Note: the PDK is modified. The flow below ran on ASAP7 with modified .lib files, in which the cells' delays, pin capacitances and power were randomly rescaled. The results are therefore not those of the original ASAP7. The other PDK files (.lef, .gds, wire RC) are unchanged.

$ cat src/rtl/serial_subtractor_if.sv
// Operand/result handshake bundle for the bit-serial subtractor.
interface serial_subtractor_if #(
  parameter int WIDTH = 8
);
  logic             in_valid;
  logic             in_ready;
  logic [WIDTH-1:0] a;
  logic [WIDTH-1:0] b;
  logic             bin;
  logic             out_valid;
  logic             out_ready;
  logic [WIDTH-1:0] diff;
  logic             bout;
  logic             zero;

  modport master (
    output in_valid, a, b, bin, out_ready,
    input  in_ready, out_valid, diff, bout, zero
  );

  modport slave (
    input  in_valid, a, b, bin, out_ready,
    output in_ready, out_valid, diff, bout, zero
  );
endinterface

$ cat src/rtl/serial_subtractor.sv
// Bit-serial unsigned subtractor: one full-subtractor cell, LSB first,
// WIDTH clocks per operation with a valid/ready handshake on both sides.
module serial_subtractor #(
  parameter int WIDTH = 8
) (
  input logic           clk,
  input logic           rst_n,
  serial_subtractor_if.slave bus
);

  localparam int CW = $clog2(WIDTH + 1);
  localparam logic [CW-1:0] LAST = CW'(WIDTH - 1);

  typedef enum logic [1:0] {IDLE, RUN, HOLD} state_t;

  state_t           state, state_next;
  logic [WIDTH-1:0] areg, breg, dreg;
  logic [CW-1:0]    cnt;
  logic             brw, bout_q;
  logic             accept, d, brw_next;

  assign d        = areg[0] ^ breg[0] ^ brw;
  assign brw_next = (~areg[0] & breg[0]) | (~(areg[0] ^ breg[0]) & brw);

  assign bus.diff = dreg;
  assign bus.bout = bout_q;
  assign bus.zero = (state == HOLD) && (dreg == '0);

  always_ff @(posedge clk or negedge rst_n) begin
    if (!rst_n) state <= IDLE;
    else        state <= state_next;
  end

  always_comb begin
    state_next    = state;
    accept        = 1'b0;
    bus.in_ready  = 1'b0;
    bus.out_valid = 1'b0;
    case (state)
      IDLE: begin
        bus.in_ready = 1'b1;
        if (bus.in_valid) begin
          accept     = 1'b1;
          state_next = RUN;
        end
      end
      RUN: begin
        if (cnt == LAST) state_next = HOLD;
      end
      HOLD: begin
        bus.out_valid = 1'b1;
        if (bus.out_ready) state_next = IDLE;
      end
      default: state_next = IDLE;
    endcase
  end

  // Result bits enter at the MSB so after WIDTH shifts bit 0 sits at the LSB.
  always_ff @(posedge clk or negedge rst_n) begin
    if (!rst_n) begin
      areg   <= '0;
      breg   <= '0;
      dreg   <= '0;
      cnt    <= '0;
      brw    <= 1'b0;
      bout_q <= 1'b0;
    end else if (accept) begin
      areg   <= bus.a;
      breg   <= bus.b;
      brw    <= bus.bin;
      cnt    <= '0;
      bout_q <= 1'b0;
    end else if (state == RUN) begin
      dreg <= {d, dreg[WIDTH-1:1]};
      areg <= areg >> 1;
      breg <= breg >> 1;
      brw  <= brw_next;
      cnt  <= cnt + 1'b1;
      if (cnt == LAST) bout_q <= brw_next;
    end
  end

endmodule

$ cat src/flat_wrapper.sv
// flat-port wrapper written by rule: the top's interface ports become plain ports
module serial_subtractor_flat 
#(
  parameter int WIDTH = 8
)
  (clk, rst_n, bus_in_valid, bus_a, bus_b, bus_bin, bus_out_ready, bus_in_ready, bus_out_valid, bus_diff, bus_bout, bus_zero);
  serial_subtractor_if #(.WIDTH(WIDTH)) bus_i ();
  input logic clk;
  input logic rst_n;
  input wire logic [$bits(bus_i.in_valid)-1:0] bus_in_valid;
  input wire logic [$bits(bus_i.a)-1:0] bus_a;
  input wire logic [$bits(bus_i.b)-1:0] bus_b;
  input wire logic [$bits(bus_i.bin)-1:0] bus_bin;
  input wire logic [$bits(bus_i.out_ready)-1:0] bus_out_ready;
  output wire logic [$bits(bus_i.in_ready)-1:0] bus_in_ready;
  output wire logic [$bits(bus_i.out_valid)-1:0] bus_out_valid;
  output wire logic [$bits(bus_i.diff)-1:0] bus_diff;
  output wire logic [$bits(bus_i.bout)-1:0] bus_bout;
  output wire logic [$bits(bus_i.zero)-1:0] bus_zero;
  assign bus_i.in_valid = bus_in_valid;
  assign bus_i.a = bus_a;
  assign bus_i.b = bus_b;
  assign bus_i.bin = bus_bin;
  assign bus_i.out_ready = bus_out_ready;
  assign bus_in_ready = bus_i.in_ready;
  assign bus_out_valid = bus_i.out_valid;
  assign bus_diff = bus_i.diff;
  assign bus_bout = bus_i.bout;
  assign bus_zero = bus_i.zero;
  serial_subtractor #(.WIDTH(WIDTH)) u_core (.clk(clk), .rst_n(rst_n), .bus(bus_i));
endmodule
$ cat config.mk
export PLATFORM = asap7
export DESIGN_NAME = serial_subtractor_flat
export DESIGN_NICKNAME = d
export VERILOG_FILES = /design/src/rtl/serial_subtractor_if.sv /design/src/rtl/serial_subtractor.sv /design/src/flat_wrapper.sv
export SDC_FILE = /design/constraint.sdc
export NUM_CORES = 1
export LEC_CHECK = 0
export BUFFER_PORTS_ARGS = -buffer_cell BUFx2_ASAP7_75t_R
export CAP_MARGIN = 20
export CORE_MARGIN = 1
export CORE_UTILIZATION = 47
export CORNER = WC
export DETAILED_ROUTE_END_ITERATION = 7
export GPL_ROUTABILITY_DRIVEN = 0
export PLACE_DENSITY = 0.79
export SLEW_MARGIN = 20
export SYNTH_ARGS = -nofsm -noshare
export SYNTH_HDL_FRONTEND = slang
export SYNTH_SLANG_ARGS = --single-unit
export WC_NLDM_LIB_FILES = /design/modified/asap7sc7p5t_AO_RVT_SS_nldm_211120.lib /design/modified/asap7sc7p5t_INVBUF_RVT_SS_nldm_220122.lib /design/modified/asap7sc7p5t_OA_RVT_SS_nldm_211120.lib /design/modified/asap7sc7p5t_SIMPLE_RVT_SS_nldm_211120.lib /design/modified/asap7sc7p5t_SEQ_RVT_SS_nldm_220123.lib
$ cat constraint.sdc
# times in ps, capacitances in fF
create_clock -name clk -period 471 [get_ports clk]
set_clock_uncertainty 20 [all_clocks]
set_input_delay 47.1 -clock clk [delete_from_list [all_inputs] [get_ports clk]]
set_output_delay 47.1 -clock clk [all_outputs]
set_load 3 [all_outputs]
$ cat asap7_excerpts/config.mk
# Some lines of asap7/config.mk
# The design's config.mk overrides what is set with ?=.
export DONT_USE_CELLS          = *x1p*_ASAP7* *xp*_ASAP7*
export DONT_USE_CELLS          += SDF* ICG*
export MIN_ROUTING_LAYER       ?= M2
export MIN_CLK_ROUTING_LAYER   ?= M4
export MAX_ROUTING_LAYER       ?= M7
$ cat asap7_excerpts/tech.lef
# Some lines of asap7/lef/asap7_tech_1x_201209.lef
LAYER M2
  TYPE ROUTING ;
  DIRECTION HORIZONTAL ;
  WIDTH 0.018 ;
  PITCH 0.045 0.036 ;
END M2
LAYER M3
  TYPE ROUTING ;
  DIRECTION VERTICAL ;
  PITCH 0.036 ;
  WIDTH 0.018 ;
END M3
LAYER M4
  TYPE ROUTING ;
  DIRECTION HORIZONTAL ;
  PITCH 0.048 ;
  WIDTH 0.024 ;
END M4
LAYER M5
  TYPE ROUTING ;
  DIRECTION VERTICAL ;
  PITCH 0.048 ;
  WIDTH 0.024 ;
END M5
LAYER M6
  TYPE ROUTING ;
  DIRECTION HORIZONTAL ;
  PITCH 0.064 ;
  WIDTH 0.032 ;
END M6
LAYER M7
  TYPE ROUTING ;
  DIRECTION VERTICAL ;
  PITCH 0.064 ;
  WIDTH 0.032 ;
  TYPE ROUTING ;
  DIRECTION VERTICAL ;
END M7
# Some lines of asap7/lef/asap7sc7p5t_28_R_1x_220121a.lef
SITE asap7sc7p5t
  CLASS CORE ;
  SIZE 0.054 BY 0.270 ;
END asap7sc7p5t
$ cat asap7_excerpts/setRC.tcl
# Some lines of asap7/setRC.tcl
# kohm/um and fF/um, for estimates until the routed wires are extracted.
set_layer_rc -layer M2 -resistance 4.62311E-02 -capacitance 1.84542E-01
set_layer_rc -layer M3 -resistance 3.63251E-02 -capacitance 1.53955E-01
set_layer_rc -layer M4 -resistance 2.03083E-02 -capacitance 1.89434E-01
set_layer_rc -layer M5 -resistance 1.93005E-02 -capacitance 1.71593E-01
set_layer_rc -layer M6 -resistance 1.18619E-02 -capacitance 1.76146E-01
set_layer_rc -layer M7 -resistance 1.25311E-02 -capacitance 1.47030E-01
set_wire_rc -signal -resistance 3.23151E-02 -capacitance 1.73323E-01
set_wire_rc -clock -resistance 5.13971E-02 -capacitance 1.44549E-01
$ cat asap7_excerpts/modified/cells.lib
/* modified .lib (not the original values) */
/* An excerpt, not the whole library; the values are the modified ones that the flow read. Cells:
   for some kinds of gate, the type with the most total area after synthesis. Some cells of the
   worst setup path after synthesis are included. Some of that path's arcs have their delay table,
   with only the index points near the path's slews and loads. Where several tables fit an arc's
   edges, the slowest sets its delay; tables that set no delay on this path are left out. Further
   tables are examples, with their first few index points only. Units and nominal conditions, the
   same in each file, are given once. Other cells, attributes and tables are omitted. */
/* /design/modified/asap7sc7p5t_AO_RVT_SS_nldm_211120.lib (modified) */
library (asap7sc7p5t_AO_RVT_SS_nldm_211120) {
  delay_model : table_lookup;
  capacitive_load_unit (1,ff);
  leakage_power_unit : "1pW";
  time_unit : "1ps";
  voltage_unit : "1V";
  nom_voltage : 0.63;
  lu_table_template (delay_template_7x7_x1) {
    variable_1 : input_net_transition;
    variable_2 : total_output_net_capacitance;
  }
  power_lut_template (power_template_7x7_x1) {
    variable_1 : input_transition_time;
    variable_2 : total_output_net_capacitance;
  }
  cell (AO221x1_ASAP7_75t_R) {
    area : 0.1458;
    leakage_power () {
      value : 1133.43;
    }
    pin (Y) {
      direction : output;
      function : "(A1 * A2) + (B1 * B2) + (C)";
      timing () {
        related_pin : "A1";
        timing_sense : positive_unate;
        timing_type : combinational;
        cell_rise (delay_template_7x7_x1) {
          index_1 ("5, 10, 20");
          index_2 ("0.72, 1.44");
          values ( \
            "44.6506, 51.6535", \
            "46.3967, 53.4151", \
            "50.2131, 57.2221" \
          );
        }
      }
      internal_power () {
        related_pin : "C";
        when : "(!A1 * !A2 * !B1 * !B2)";
        rise_power (power_template_7x7_x1) {
          index_1 ("5, 10");
          index_2 ("0.72, 1.44, 2.88");
          values ( \
            "0.123807, 0.128079, 0.131908", \
            "0.121841, 0.126219, 0.130192" \
          );
        }
      }
    }
    pin (A1) {
      direction : input;
      capacitance : 0.437155;
    }
    pin (A2) {
      direction : input;
      capacitance : 0.404668;
    }
    pin (B1) {
      direction : input;
      capacitance : 0.483656;
    }
    pin (B2) {
      direction : input;
      capacitance : 0.451061;
    }
    pin (C) {
      direction : input;
      capacitance : 0.447895;
    }
  }
}
/* /design/modified/asap7sc7p5t_INVBUF_RVT_SS_nldm_220122.lib (modified) */
library (asap7sc7p5t_INVBUF_RVT_SS_nldm_211120) {
  lu_table_template (delay_template_7x7_x1) {
    variable_1 : input_net_transition;
    variable_2 : total_output_net_capacitance;
  }
  cell (BUFx2_ASAP7_75t_R) {
    area : 0.0729;
    leakage_power () {
      value : 1169.26;
    }
    pin (Y) {
      direction : output;
      function : "A";
      timing () {
        related_pin : "A";
        timing_sense : positive_unate;
        timing_type : combinational;
        cell_rise (delay_template_7x7_x1) {
          index_1 ("5, 10");
          index_2 ("1.44, 2.88, 5.76");
          values ( \
            "28.0682, 34.1605, 45.2702", \
            "30.2498, 36.3694, 47.3648" \
          );
        }
      }
    }
    pin (A) {
      direction : input;
      capacitance : 0.511565;
    }
  }
  cell (INVx1_ASAP7_75t_R) {
    area : 0.04374;
    leakage_power () {
      value : 339.436;
    }
    pin (Y) {
      direction : output;
      function : "!A";
    }
    pin (A) {
      direction : input;
      capacitance : 0.613492;
    }
  }
  cell (INVx2_ASAP7_75t_R) {
    area : 0.05832;
    pin (Y) {
      direction : output;
      function : "!A";
      timing () {
        related_pin : "A";
        timing_sense : negative_unate;
        timing_type : combinational;
        cell_rise (delay_template_7x7_x1) {
          index_1 ("20, 40");
          index_2 ("1.44, 2.88, 5.76");
          values ( \
            "11.9769, 16.0926, 23.795", \
            "15.8562, 21.6156, 30.0165" \
          );
        }
      }
    }
    pin (A) {
      direction : input;
      capacitance : 1.17592;
    }
  }
}
/* /design/modified/asap7sc7p5t_OA_RVT_SS_nldm_211120.lib (modified) */
library (asap7sc7p5t_OA_RVT_SS_nldm_211120) {
  lu_table_template (delay_template_7x7_x1) {
    variable_1 : input_net_transition;
    variable_2 : total_output_net_capacitance;
  }
  cell (OA211x2_ASAP7_75t_R) {
    area : 0.11664;
    pin (Y) {
      direction : output;
      function : "(A1 * B * C) + (A2 * B * C)";
      timing () {
        related_pin : "C";
        timing_sense : positive_unate;
        timing_type : combinational;
        when : "(A1 * A2 * B)";
        cell_fall (delay_template_7x7_x1) {
          index_1 ("40, 80");
          index_2 ("1.44, 2.88, 5.76");
          values ( \
            "91.3661, 99.8128, 113.111", \
            "111.693, 120.033, 133.336" \
          );
        }
      }
    }
    pin (A1) {
      direction : input;
      capacitance : 0.524921;
    }
    pin (A2) {
      direction : input;
      capacitance : 0.558427;
    }
    pin (B) {
      direction : input;
      capacitance : 0.423333;
    }
    pin (C) {
      direction : input;
      capacitance : 0.435181;
    }
  }
  cell (OA21x2_ASAP7_75t_R) {
    area : 0.10206;
    leakage_power () {
      value : 1023.23;
    }
    pin (Y) {
      direction : output;
      function : "(A1 * B) + (A2 * B)";
    }
    pin (A1) {
      direction : input;
      capacitance : 0.595086;
    }
    pin (A2) {
      direction : input;
      capacitance : 0.629792;
    }
    pin (B) {
      direction : input;
      capacitance : 0.616665;
    }
  }
}
/* /design/modified/asap7sc7p5t_SIMPLE_RVT_SS_nldm_211120.lib (modified) */
library (asap7sc7p5t_SIMPLE_RVT_SS_nldm_211120) {
  lu_table_template (delay_template_7x7_x1) {
    variable_1 : input_net_transition;
    variable_2 : total_output_net_capacitance;
  }
  power_lut_template (power_template_7x7_x1) {
    variable_1 : input_transition_time;
    variable_2 : total_output_net_capacitance;
  }
  cell (AND3x1_ASAP7_75t_R) {
    area : 0.08748;
    leakage_power () {
      value : 723.744;
    }
    pin (Y) {
      direction : output;
      function : "(A * B * C)";
      timing () {
        related_pin : "A";
        timing_sense : positive_unate;
        timing_type : combinational;
        cell_rise (delay_template_7x7_x1) {
          index_1 ("5, 10, 20");
          index_2 ("0.72, 1.44");
          values ( \
            "25.2431, 29.8352", \
            "26.196, 30.761", \
            "28.3801, 32.9586" \
          );
        }
      }
    }
    pin (A) {
      direction : input;
      capacitance : 0.773622;
    }
    pin (B) {
      direction : input;
      capacitance : 0.720698;
    }
    pin (C) {
      direction : input;
      capacitance : 0.719584;
    }
  }
  cell (FAx1_ASAP7_75t_R) {
    area : 0.20412;
    leakage_power () {
      value : 1810.66;
    }
    pin (CON) {
      direction : output;
      function : "(!A * !B) + (!A * !CI) + (!B * !CI)";
      timing () {
        related_pin : "A";
        timing_sense : negative_unate;
        timing_type : combinational;
        cell_rise (delay_template_7x7_x1) {
          index_1 ("5, 10");
          index_2 ("0.72, 1.44");
          values ( \
            "22.3486, 29.4981", \
            "23.654, 30.8254" \
          );
        }
      }
    }
    pin (SN) {
      direction : output;
      function : "(A * B * !CI) + (A * !B * CI) + (!A * B * CI) + (!A * !B * !CI)";
    }
    pin (A) {
      direction : input;
      capacitance : 2.05133;
    }
    pin (B) {
      direction : input;
      capacitance : 2.24452;
    }
    pin (CI) {
      direction : input;
      capacitance : 1.70324;
    }
  }
  cell (NAND2x1_ASAP7_75t_R) {
    area : 0.08748;
    leakage_power () {
      value : 407.96;
    }
    pin (Y) {
      direction : output;
      function : "(!A) + (!B)";
      timing () {
        related_pin : "A";
        timing_sense : negative_unate;
        timing_type : combinational;
        cell_rise (delay_template_7x7_x1) {
          index_1 ("5, 10, 20");
          index_2 ("0.72, 1.44");
          values ( \
            "17.3606, 22.8654", \
            "19.2676, 24.8196", \
            "23.3705, 28.8889" \
          );
        }
      }
    }
    pin (A) {
      direction : input;
      capacitance : 1.16537;
    }
    pin (B) {
      direction : input;
      capacitance : 1.1648;
    }
  }
  cell (NOR2x1_ASAP7_75t_R) {
    area : 0.08748;
    leakage_power () {
      value : 770.942;
    }
    pin (Y) {
      direction : output;
      function : "(!A * !B)";
      timing () {
        related_pin : "A";
        timing_sense : negative_unate;
        timing_type : combinational;
        cell_rise (delay_template_7x7_x1) {
          index_1 ("5, 10");
          index_2 ("0.72, 1.44, 2.88");
          values ( \
            "12.1319, 16.1775, 24.1803", \
            "13.5518, 17.6274, 25.6632" \
          );
        }
      }
      internal_power () {
        related_pin : "B";
        rise_power (power_template_7x7_x1) {
          index_1 ("5, 10");
          index_2 ("0.72, 1.44");
          values ( \
            "0.272176, 0.276137", \
            "0.264878, 0.26963" \
          );
        }
      }
    }
    pin (A) {
      direction : input;
      capacitance : 1.11884;
    }
    pin (B) {
      direction : input;
      capacitance : 1.13723;
    }
  }
  cell (OR3x1_ASAP7_75t_R) {
    area : 0.08748;
    leakage_power () {
      value : 624.905;
    }
    pin (Y) {
      direction : output;
      function : "(A) + (B) + (C)";
      timing () {
        related_pin : "A";
        timing_sense : positive_unate;
        timing_type : combinational;
        cell_fall (delay_template_7x7_x1) {
          index_1 ("80, 160, 320");
          index_2 ("1.44, 2.88");
          values ( \
            "80.8175, 92.4472", \
            "97.276, 109.234", \
            "121.163, 133.646" \
          );
        }
      }
    }
    pin (A) {
      direction : input;
      capacitance : 0.680982;
    }
    pin (B) {
      direction : input;
      capacitance : 0.63352;
    }
    pin (C) {
      direction : input;
      capacitance : 0.634166;
    }
  }
  cell (OR4x2_ASAP7_75t_R) {
    area : 0.11664;
    pin (Y) {
      direction : output;
      function : "(A) + (B) + (C) + (D)";
      timing () {
        related_pin : "D";
        timing_sense : positive_unate;
        timing_type : combinational;
        cell_fall (delay_template_7x7_x1) {
          index_1 ("20, 40, 80");
          index_2 ("1.44, 2.88, 5.76");
          values ( \
            "92.5813, 101.822, 116.221", \
            "96.5226, 105.754, 120.16", \
            "103.794, 113.031, 127.363" \
          );
        }
      }
    }
    pin (A) {
      direction : input;
      capacitance : 0.684982;
    }
    pin (B) {
      direction : input;
      capacitance : 0.629632;
    }
    pin (C) {
      direction : input;
      capacitance : 0.626691;
    }
    pin (D) {
      direction : input;
      capacitance : 0.648873;
    }
  }
  cell (TIEHIx1_ASAP7_75t_R) {
    area : 0.04374;
    leakage_power () {
      value : 0.428838;
    }
    pin (H) {
      direction : output;
      function : "1";
    }
  }
}
/* /design/modified/asap7sc7p5t_SEQ_RVT_SS_nldm_220123.lib (modified) */
library (asap7sc7p5t_SEQ_RVT_SS_nldm_220123) {
  lu_table_template (delay_template_7x7) {
    variable_1 : input_net_transition;
    variable_2 : total_output_net_capacitance;
  }
  power_lut_template (passive_power_template_7x1) {
    variable_1 : input_transition_time;
  }
  cell (DFFASRHQNx1_ASAP7_75t_R) {
    area : 0.37908;
    leakage_power () {
      value : 2162.37;
    }
    pin (QN) {
      direction : output;
      function : "IQN";
      timing () {
        related_pin : "CLK";
        timing_sense : non_unate;
        timing_type : rising_edge;
        cell_fall (delay_template_7x7) {
          index_1 ("5, 10");
          index_2 ("1.44, 2.88, 5.76");
          values ( \
            "128.269, 148.568, 177.955", \
            "130.919, 151.222, 180.589" \
          );
        }
      }
    }
    pin (CLK) {
      direction : input;
      capacitance : 0.512099;
      internal_power () {
        when : "(!D * !RESETN * !SETN * !QN)";
        rise_power (passive_power_template_7x1) {
          index_1 ("5, 10, 20");
          values ( \
            "0.307789, 0.305509, 0.301899" \
          );
        }
      }
    }
    pin (D) {
      direction : input;
      capacitance : 0.622817;
    }
    pin (RESETN) {
      direction : input;
      capacitance : 0.830749;
    }
    pin (SETN) {
      direction : input;
      capacitance : 1.21116;
    }
    ff (IQN,IQNN) {
      clear : "!SETN";
      clocked_on : "CLK";
      next_state : "!D";
      preset : "!RESETN";
    }
  }
}
# results with the modified .lib
== Word level (Yosys, flattened, before mapping) ==
Cells that the tools add are included.
Word-level totals
  flip-flop bits (word level): 32
  bits in latches: 0
  RAM bits: 0
  ROM bits: 0
  logic and storage cells: 49
  memories: 0
Cells by class
  $add $sub $neg: 1
  multiply operators: 0
  div/mod/pow operators: 0
  $lt $le $gt $ge: 0
  equality and inequality tests: 6
  shift-type cells: 0
  mux-type cells: 19
  bitwise operators: 8
  reductions and logical operators: 8
Operator list (number)
  8-bit 2-to-1 mux: 4
  1-bit 2-to-1 mux: 9
  8-bit logical NOT: 1
  4-bit 2-to-1 mux: 2
  2-bit 2-to-1 mux: 3
  2-bit case mux with 3 select lines: 1
  4-bit by 1-bit adder with 4-bit output (second input constant): 1
  4-bit by 3-bit equality test with 1-bit output (second input constant): 1
  2-bit != test (second input constant): 2
  2-bit AND reduction: 2
  2-bit nonzero test: 2
  1-bit inverter: 3
  3-bit AND reduction: 1
  1-bit AND: 2
  2-bit by 1-bit equality test with 1-bit output (second input constant): 1
  2-bit equality test (second input constant): 1
  2-bit logical NOT: 1
  2-bit by 1-bit != test with 1-bit output (second input constant): 1
  1-bit XOR: 2
  1-bit logical AND: 1
  1-bit OR: 1

== Logic depth before layout (Yosys ltp) ==
  depth in word-level cells: 7
  depth in mapped cells: 6
  mapped depth without buffers: 4

== Least setup slack after synthesis ==
No wires, ideal clock.
  path type: reg-to-reg
  from: reg u_core.cnt[0]
  to: reg u_core.cnt[3]
  setup time: 48.1 ps
  data arrival time: 467.3 ps
  path slack: -64.4 ps
  cell stages (with the launch flop): 5
  cell sequence: DFFASRHQNx1 > OR3x1 > OR4x2 > OA211x2 > INVx2
Between the ends
  word-level cells in the longest chain between the ends: 3
RTL lines
  from (decl): RTL line serial_subtractor.sv:18  | logic [CW-1:0] cnt;
  from (signal assigned): RTL line serial_subtractor.sv:78  | cnt <= cnt + 1'b1;
  4-bit by 1-bit adder with 4-bit output: RTL line serial_subtractor.sv:78
  4-bit 2-to-1 mux: RTL line serial_subtractor.sv:73  | end else if (state == RUN) begin
  4-bit 2-to-1 mux: RTL line serial_subtractor.sv:67  | end else if (accept) begin
Every way passes these cells. The select of a mux whose other input is x is not followed.
A chain may end at the register's enable or synchronous reset.

== Final worst setup path ==
  from: reg u_core.state[1]
  to: reg u_core.cnt[3]
Between the ends
  word-level cells in the longest chain between the ends: 3
  elaborated cells between the ends (all ways): 5
  those cells by class: 1 x eq/ne; 2 x mux; 2 x reduce/logical
RTL lines
  from (decl): RTL line serial_subtractor.sv:16  | state_t state, state_next;
  from (signal assigned): RTL line serial_subtractor.sv:31  | else state <= state_next;
  2-bit logical NOT: RTL line serial_subtractor.sv:39  | case (state)
  1-bit 2-to-1 mux: RTL line serial_subtractor.sv:39
  4-bit 2-to-1 mux / 2-bit nonzero test (equally long branches)
Parallel ways exist; a longest one is shown, timed or not.

== Use of the excerpt's cells after synthesis ==
Instances and area
  DFFASRHQNx1: number 32, area 12.131 um^2
  AO221x1: number 15, area 2.187 um^2
  NOR2x1: number 17, area 1.487 um^2
  INVx1: number 29, area 1.268 um^2
  OA21x2: number 10, area 1.021 um^2
  OR3x1: number 9, area 0.787 um^2
  AND3x1: number 5, area 0.437 um^2
  NAND2x1: number 4, area 0.350 um^2
  BUFx2: number 4, area 0.292 um^2
  OA211x2: number 2, area 0.233 um^2
  FAx1: number 1, area 0.204 um^2
  INVx2: number 2, area 0.117 um^2
  OR4x2: number 1, area 0.117 um^2
  TIEHIx1: number 1, area 0.044 um^2
  types not in the excerpt (10): number 21, area 2.114 um^2
  total: number 153, area 22.789 um^2

== Worst setup path after synthesis, arc by arc ==
No wires, ideal clock.
Start of the path
  path type: reg-to-reg
  launch clock arrival: 0.0 ps
Arcs
  DFFASRHQNx1: arc CLK->QN, edges rise->fall, input slew 0.0 ps, load capacitance 4.04 fF, arc delay 157.7 ps, output arrival 157.7 ps
  OR3x1: arc A->Y, edges fall->fall, input slew 101.4 ps, load capacitance 2.60 fF, arc delay 94.6 ps, output arrival 252.4 ps
  OR4x2: arc D->Y, edges fall->fall, input slew 49.4 ps, load capacitance 3.27 fF, arc delay 109.4 ps, output arrival 361.8 ps
  OA211x2: arc C->Y, edges fall->fall, input slew 48.6 ps, load capacitance 1.17 fF, arc delay 94.2 ps, output arrival 456.0 ps
  INVx2: arc A->Y, edges fall->rise, input slew 31.4 ps, load capacitance 0.62 fF, arc delay 11.3 ps, output arrival 467.3 ps
At the end point
  data arrival time: 467.3 ps
  data required time: 402.9 ps
  path slack: -64.4 ps

# results with the modified .lib
==> impl_metrics.csv <==
group,metric,value,unit
floorplanning,rows,25,
run_status,status,"complete, but fails checks",
sta,worstMarginPinSlew,174,ps
power_and_ir_drop,totalPowerFinal,0.413,mW
synth,ys_warn_count,1,
critical_path,cp_max_fo,3,
finish,drive_gt1_share,44.0,%
grt,overflow,0,
sta,relSlewSlack,45.5,%
synth,synth-main-ff-cell,"DFFASRHQNx1",
grt,grtUsageTotal,7.68,%
min_path,hold_class,"input pin to register",
critical_path,cp.required,507,ps
finish,final_area,33.2,um^2
synth,synth_area_leaders,"DFFASRHQNx1 53%, AO221x1 9.6%, NOR2x1 6.5%",
grt,grt_max_degree,27,
sta,finalCriticalPeriod,476,ps
cts,clk_pin_slew,63,ps
critical_path,path_class,"register to register",
sta,setup_viol,3,
power_and_ir_drop,ir_drop,3.07,mV
place,dpl_cell_area,28.5,um^2
cts,cts_sinks,32,
route,vias_per_cell,5.73,
grt,grt_pass1_wl,757,um
floorplanning,die-area,80.3,um^2
synth,ys_top_cells_by_count,"32 x DFFASRHQNx1, 29 x INVx1, 17 x NOR2x1, 15 x AO221x1, 10 x OA21x2",
synth,synth_seq_cells,32,
floorplanning,die_h,8.96,um
cts,clockBufferDepth,2,
power_and_ir_drop,power_leakage,191,nW
floorplanning,die_x,8.96,um
synth,syn_inst,153,
synth,synth.largest_area_cell,"DFFASRHQNx1",
route,route.detailed.drc,0,
finish,n_fill_cell,232,
finish,multi_input_area,8.46,um^2
place,port-buffer-count,32,
finish,nets,298,
place,dp_hpwl,305,um
route,vias,1875,
route,wl_per_cell,1.43,um
finish,final_util,71.1,%
sta,fmax,2100,MHz
sta,setup_ws,-5.23,ps
run,maxCapViolCount,0,
critical_path,startpoint_type,"register",
sta,rsz0062_at_grt,"true",
synth,synth.distinct_cells,24,
power_and_ir_drop,p_per_area,12400,nW/um^2
finish,antenna_cells,0,
sta,finalHoldViolCount,0,
route,first_iter_violations,42,
finish,syn2layout_area_growth,45.6,%
critical_path,crit_arrival,513,ps
cts,cts_buffers,5,
sta,period_share,101,%
synth,ys_seq_area_share,53.2,%
synth,netlist_area,22.8,um^2
route,ant_nets,0,
critical_path,cp-end-kind,"register",
route,wirelength,469,um
sta,slew_viol_final,0,
grt,grt_pass1_vias,1749,
cts,htree_levels,2,
floorplanning,core,46.7,um^2
route,first_pass_iters,2,
floorplanning,start_util,48.8,%
synth,ys_async_sr_fraction,100,%
cts,clock_latency,92,ps
run_status,violations,"negative setup slack",
cts,cts-root-buf,"BUFx2",
finish,regArea,12.1,um^2
floorplanning,ios,33,
synth,synthDominantCellAreaShare,53.2,%
synth,avgSynthCellArea,0.149,um^2
cts,cts_tree,"done",
synth,synth_most_common_cell,"DFFASRHQNx1",
## cell families after synthesis
logic type | synth area share (%)
and+or+nand+nor | 17.1
buffers and inverters | 9.79
AOI/OAI and AO/OA | 18.8
DFF | 53.2
adders and majority gates | 0.896
other | 0.192
## sequential cells by signal, indices dropped and copies added (netlist names)
signal           cells
u_core.areg          8
u_core.breg          8
u_core.bus.diff      8
u_core.cnt           4
u_core.state         2
u_core.brw           1
u_core.bus.bout      1
## cells in the final DEF (no fill, tap or decap)
| master | count |
|---|---|
| BUFx2 | 84 |
| DFFASRHQNx1 | 32 |
| TIEHIx1 | 32 |
| INVx1 | 29 |
| NOR2x1 | 17 |
| AO221x1 | 15 |
| OA21x2 | 10 |
| OR3x1 | 9 |
| AO21x1 | 7 |
| BUFx3 | 7 |
| BUFx6f | 5 |
| AND3x1 | 4 |
| NAND2x1 | 4 |
| AND2x2 | 2 |
| AND4x1 | 2 |
| INVx3 | 2 |
| INVx2 | 2 |
| OAI21x1 | 2 |
| OA211x2 | 2 |
| BUFx12f | 2 |
| INVx5 | 1 |
| AND2x4 | 1 |
| AND3x2 | 1 |
| OR2x2 | 1 |
| NAND3x1 | 1 |
| OR4x2 | 1 |
| FAx1 | 1 |
| BUFx4f | 1 |
## worst max-delay path, stage by stage, from the launching register on
cell and delay, ps:
DFFASRHQNx1 142, BUFx6f 43, INVx5 10, BUFx3 29, OR4x2 97, OA211x2 87
INVx2 11
## layer usage
layer	wire length [um]	GRT usage, %	vias to the layer above
M1	-	-	718
M2	166	16.7	1008
M3	237	15.0	121
M4	42	2.68	28
M5	23	3.35	0
M6	0	0	0
M7	0	0	-
## report_power, final
group          internal [mW]  leakage, nW  switching [mW]
clock                 0.0250         7.52          0.0236
sequential             0.144         39.4          0.0192
combinational          0.115          144          0.0863
## what timing repair did
action,in CTS,in global routing
setup buffers,3,1
endpoints found under the setup margin,3,15
gates cloned,1,0
pin swaps,1,2
hold buffers,41,0
gates resized for setup,11,5
hold endpoints to repair,38,0
## through the flow
stage          hold WS [ps]  worst slack, ps  setup TNS [ps]  std cells
6_report               6.32            -5.23           -9.91        327
5_1_grt                2.05            -22.8            -115        327
4_1_cts                5.62            -5.27           -6.58        326
3_5_place_dp           52.3             12.3               0        273
3_3_place_gp           52.9             17.3               0        273
2_1_floorplan         -13.3            -49.0           -88.4        184
## cell type report
class | instances | area share, %
clock buffers | 7 | 2.11
clock inverters | 1 | 0.220
inverters | 33 | 4.70
multi-input cells | 80 | 25.5
flip-flops and latches | 32 | 36.6
well taps | 50 | 4.39
tie cells | 32 | 4.22
repair buffers | 92 | 22.3
## worst paths after layout
| check | cells past startpoint | slack [ps] | to | startpoint |
|---|---|---|---|---|
| min | 5 | 6 | u_core.state[1] | bus_out_ready |
| max reg2reg | 6 | -5 | u_core.cnt[3] | u_core.state[1] |
| min reg2reg | 2 | 106 | u_core.areg[6] | u_core.areg[7] |
| max in group asynchronous | 5 | 322 | u_core.cnt[0] | rst_n |
| min in group asynchronous | 5 | 16 | u_core.state[1] | rst_n |
| max | 6 | -5 | u_core.cnt[3] | u_core.state[1] |
No activity file was read; power rests on OpenSTA's default activity.
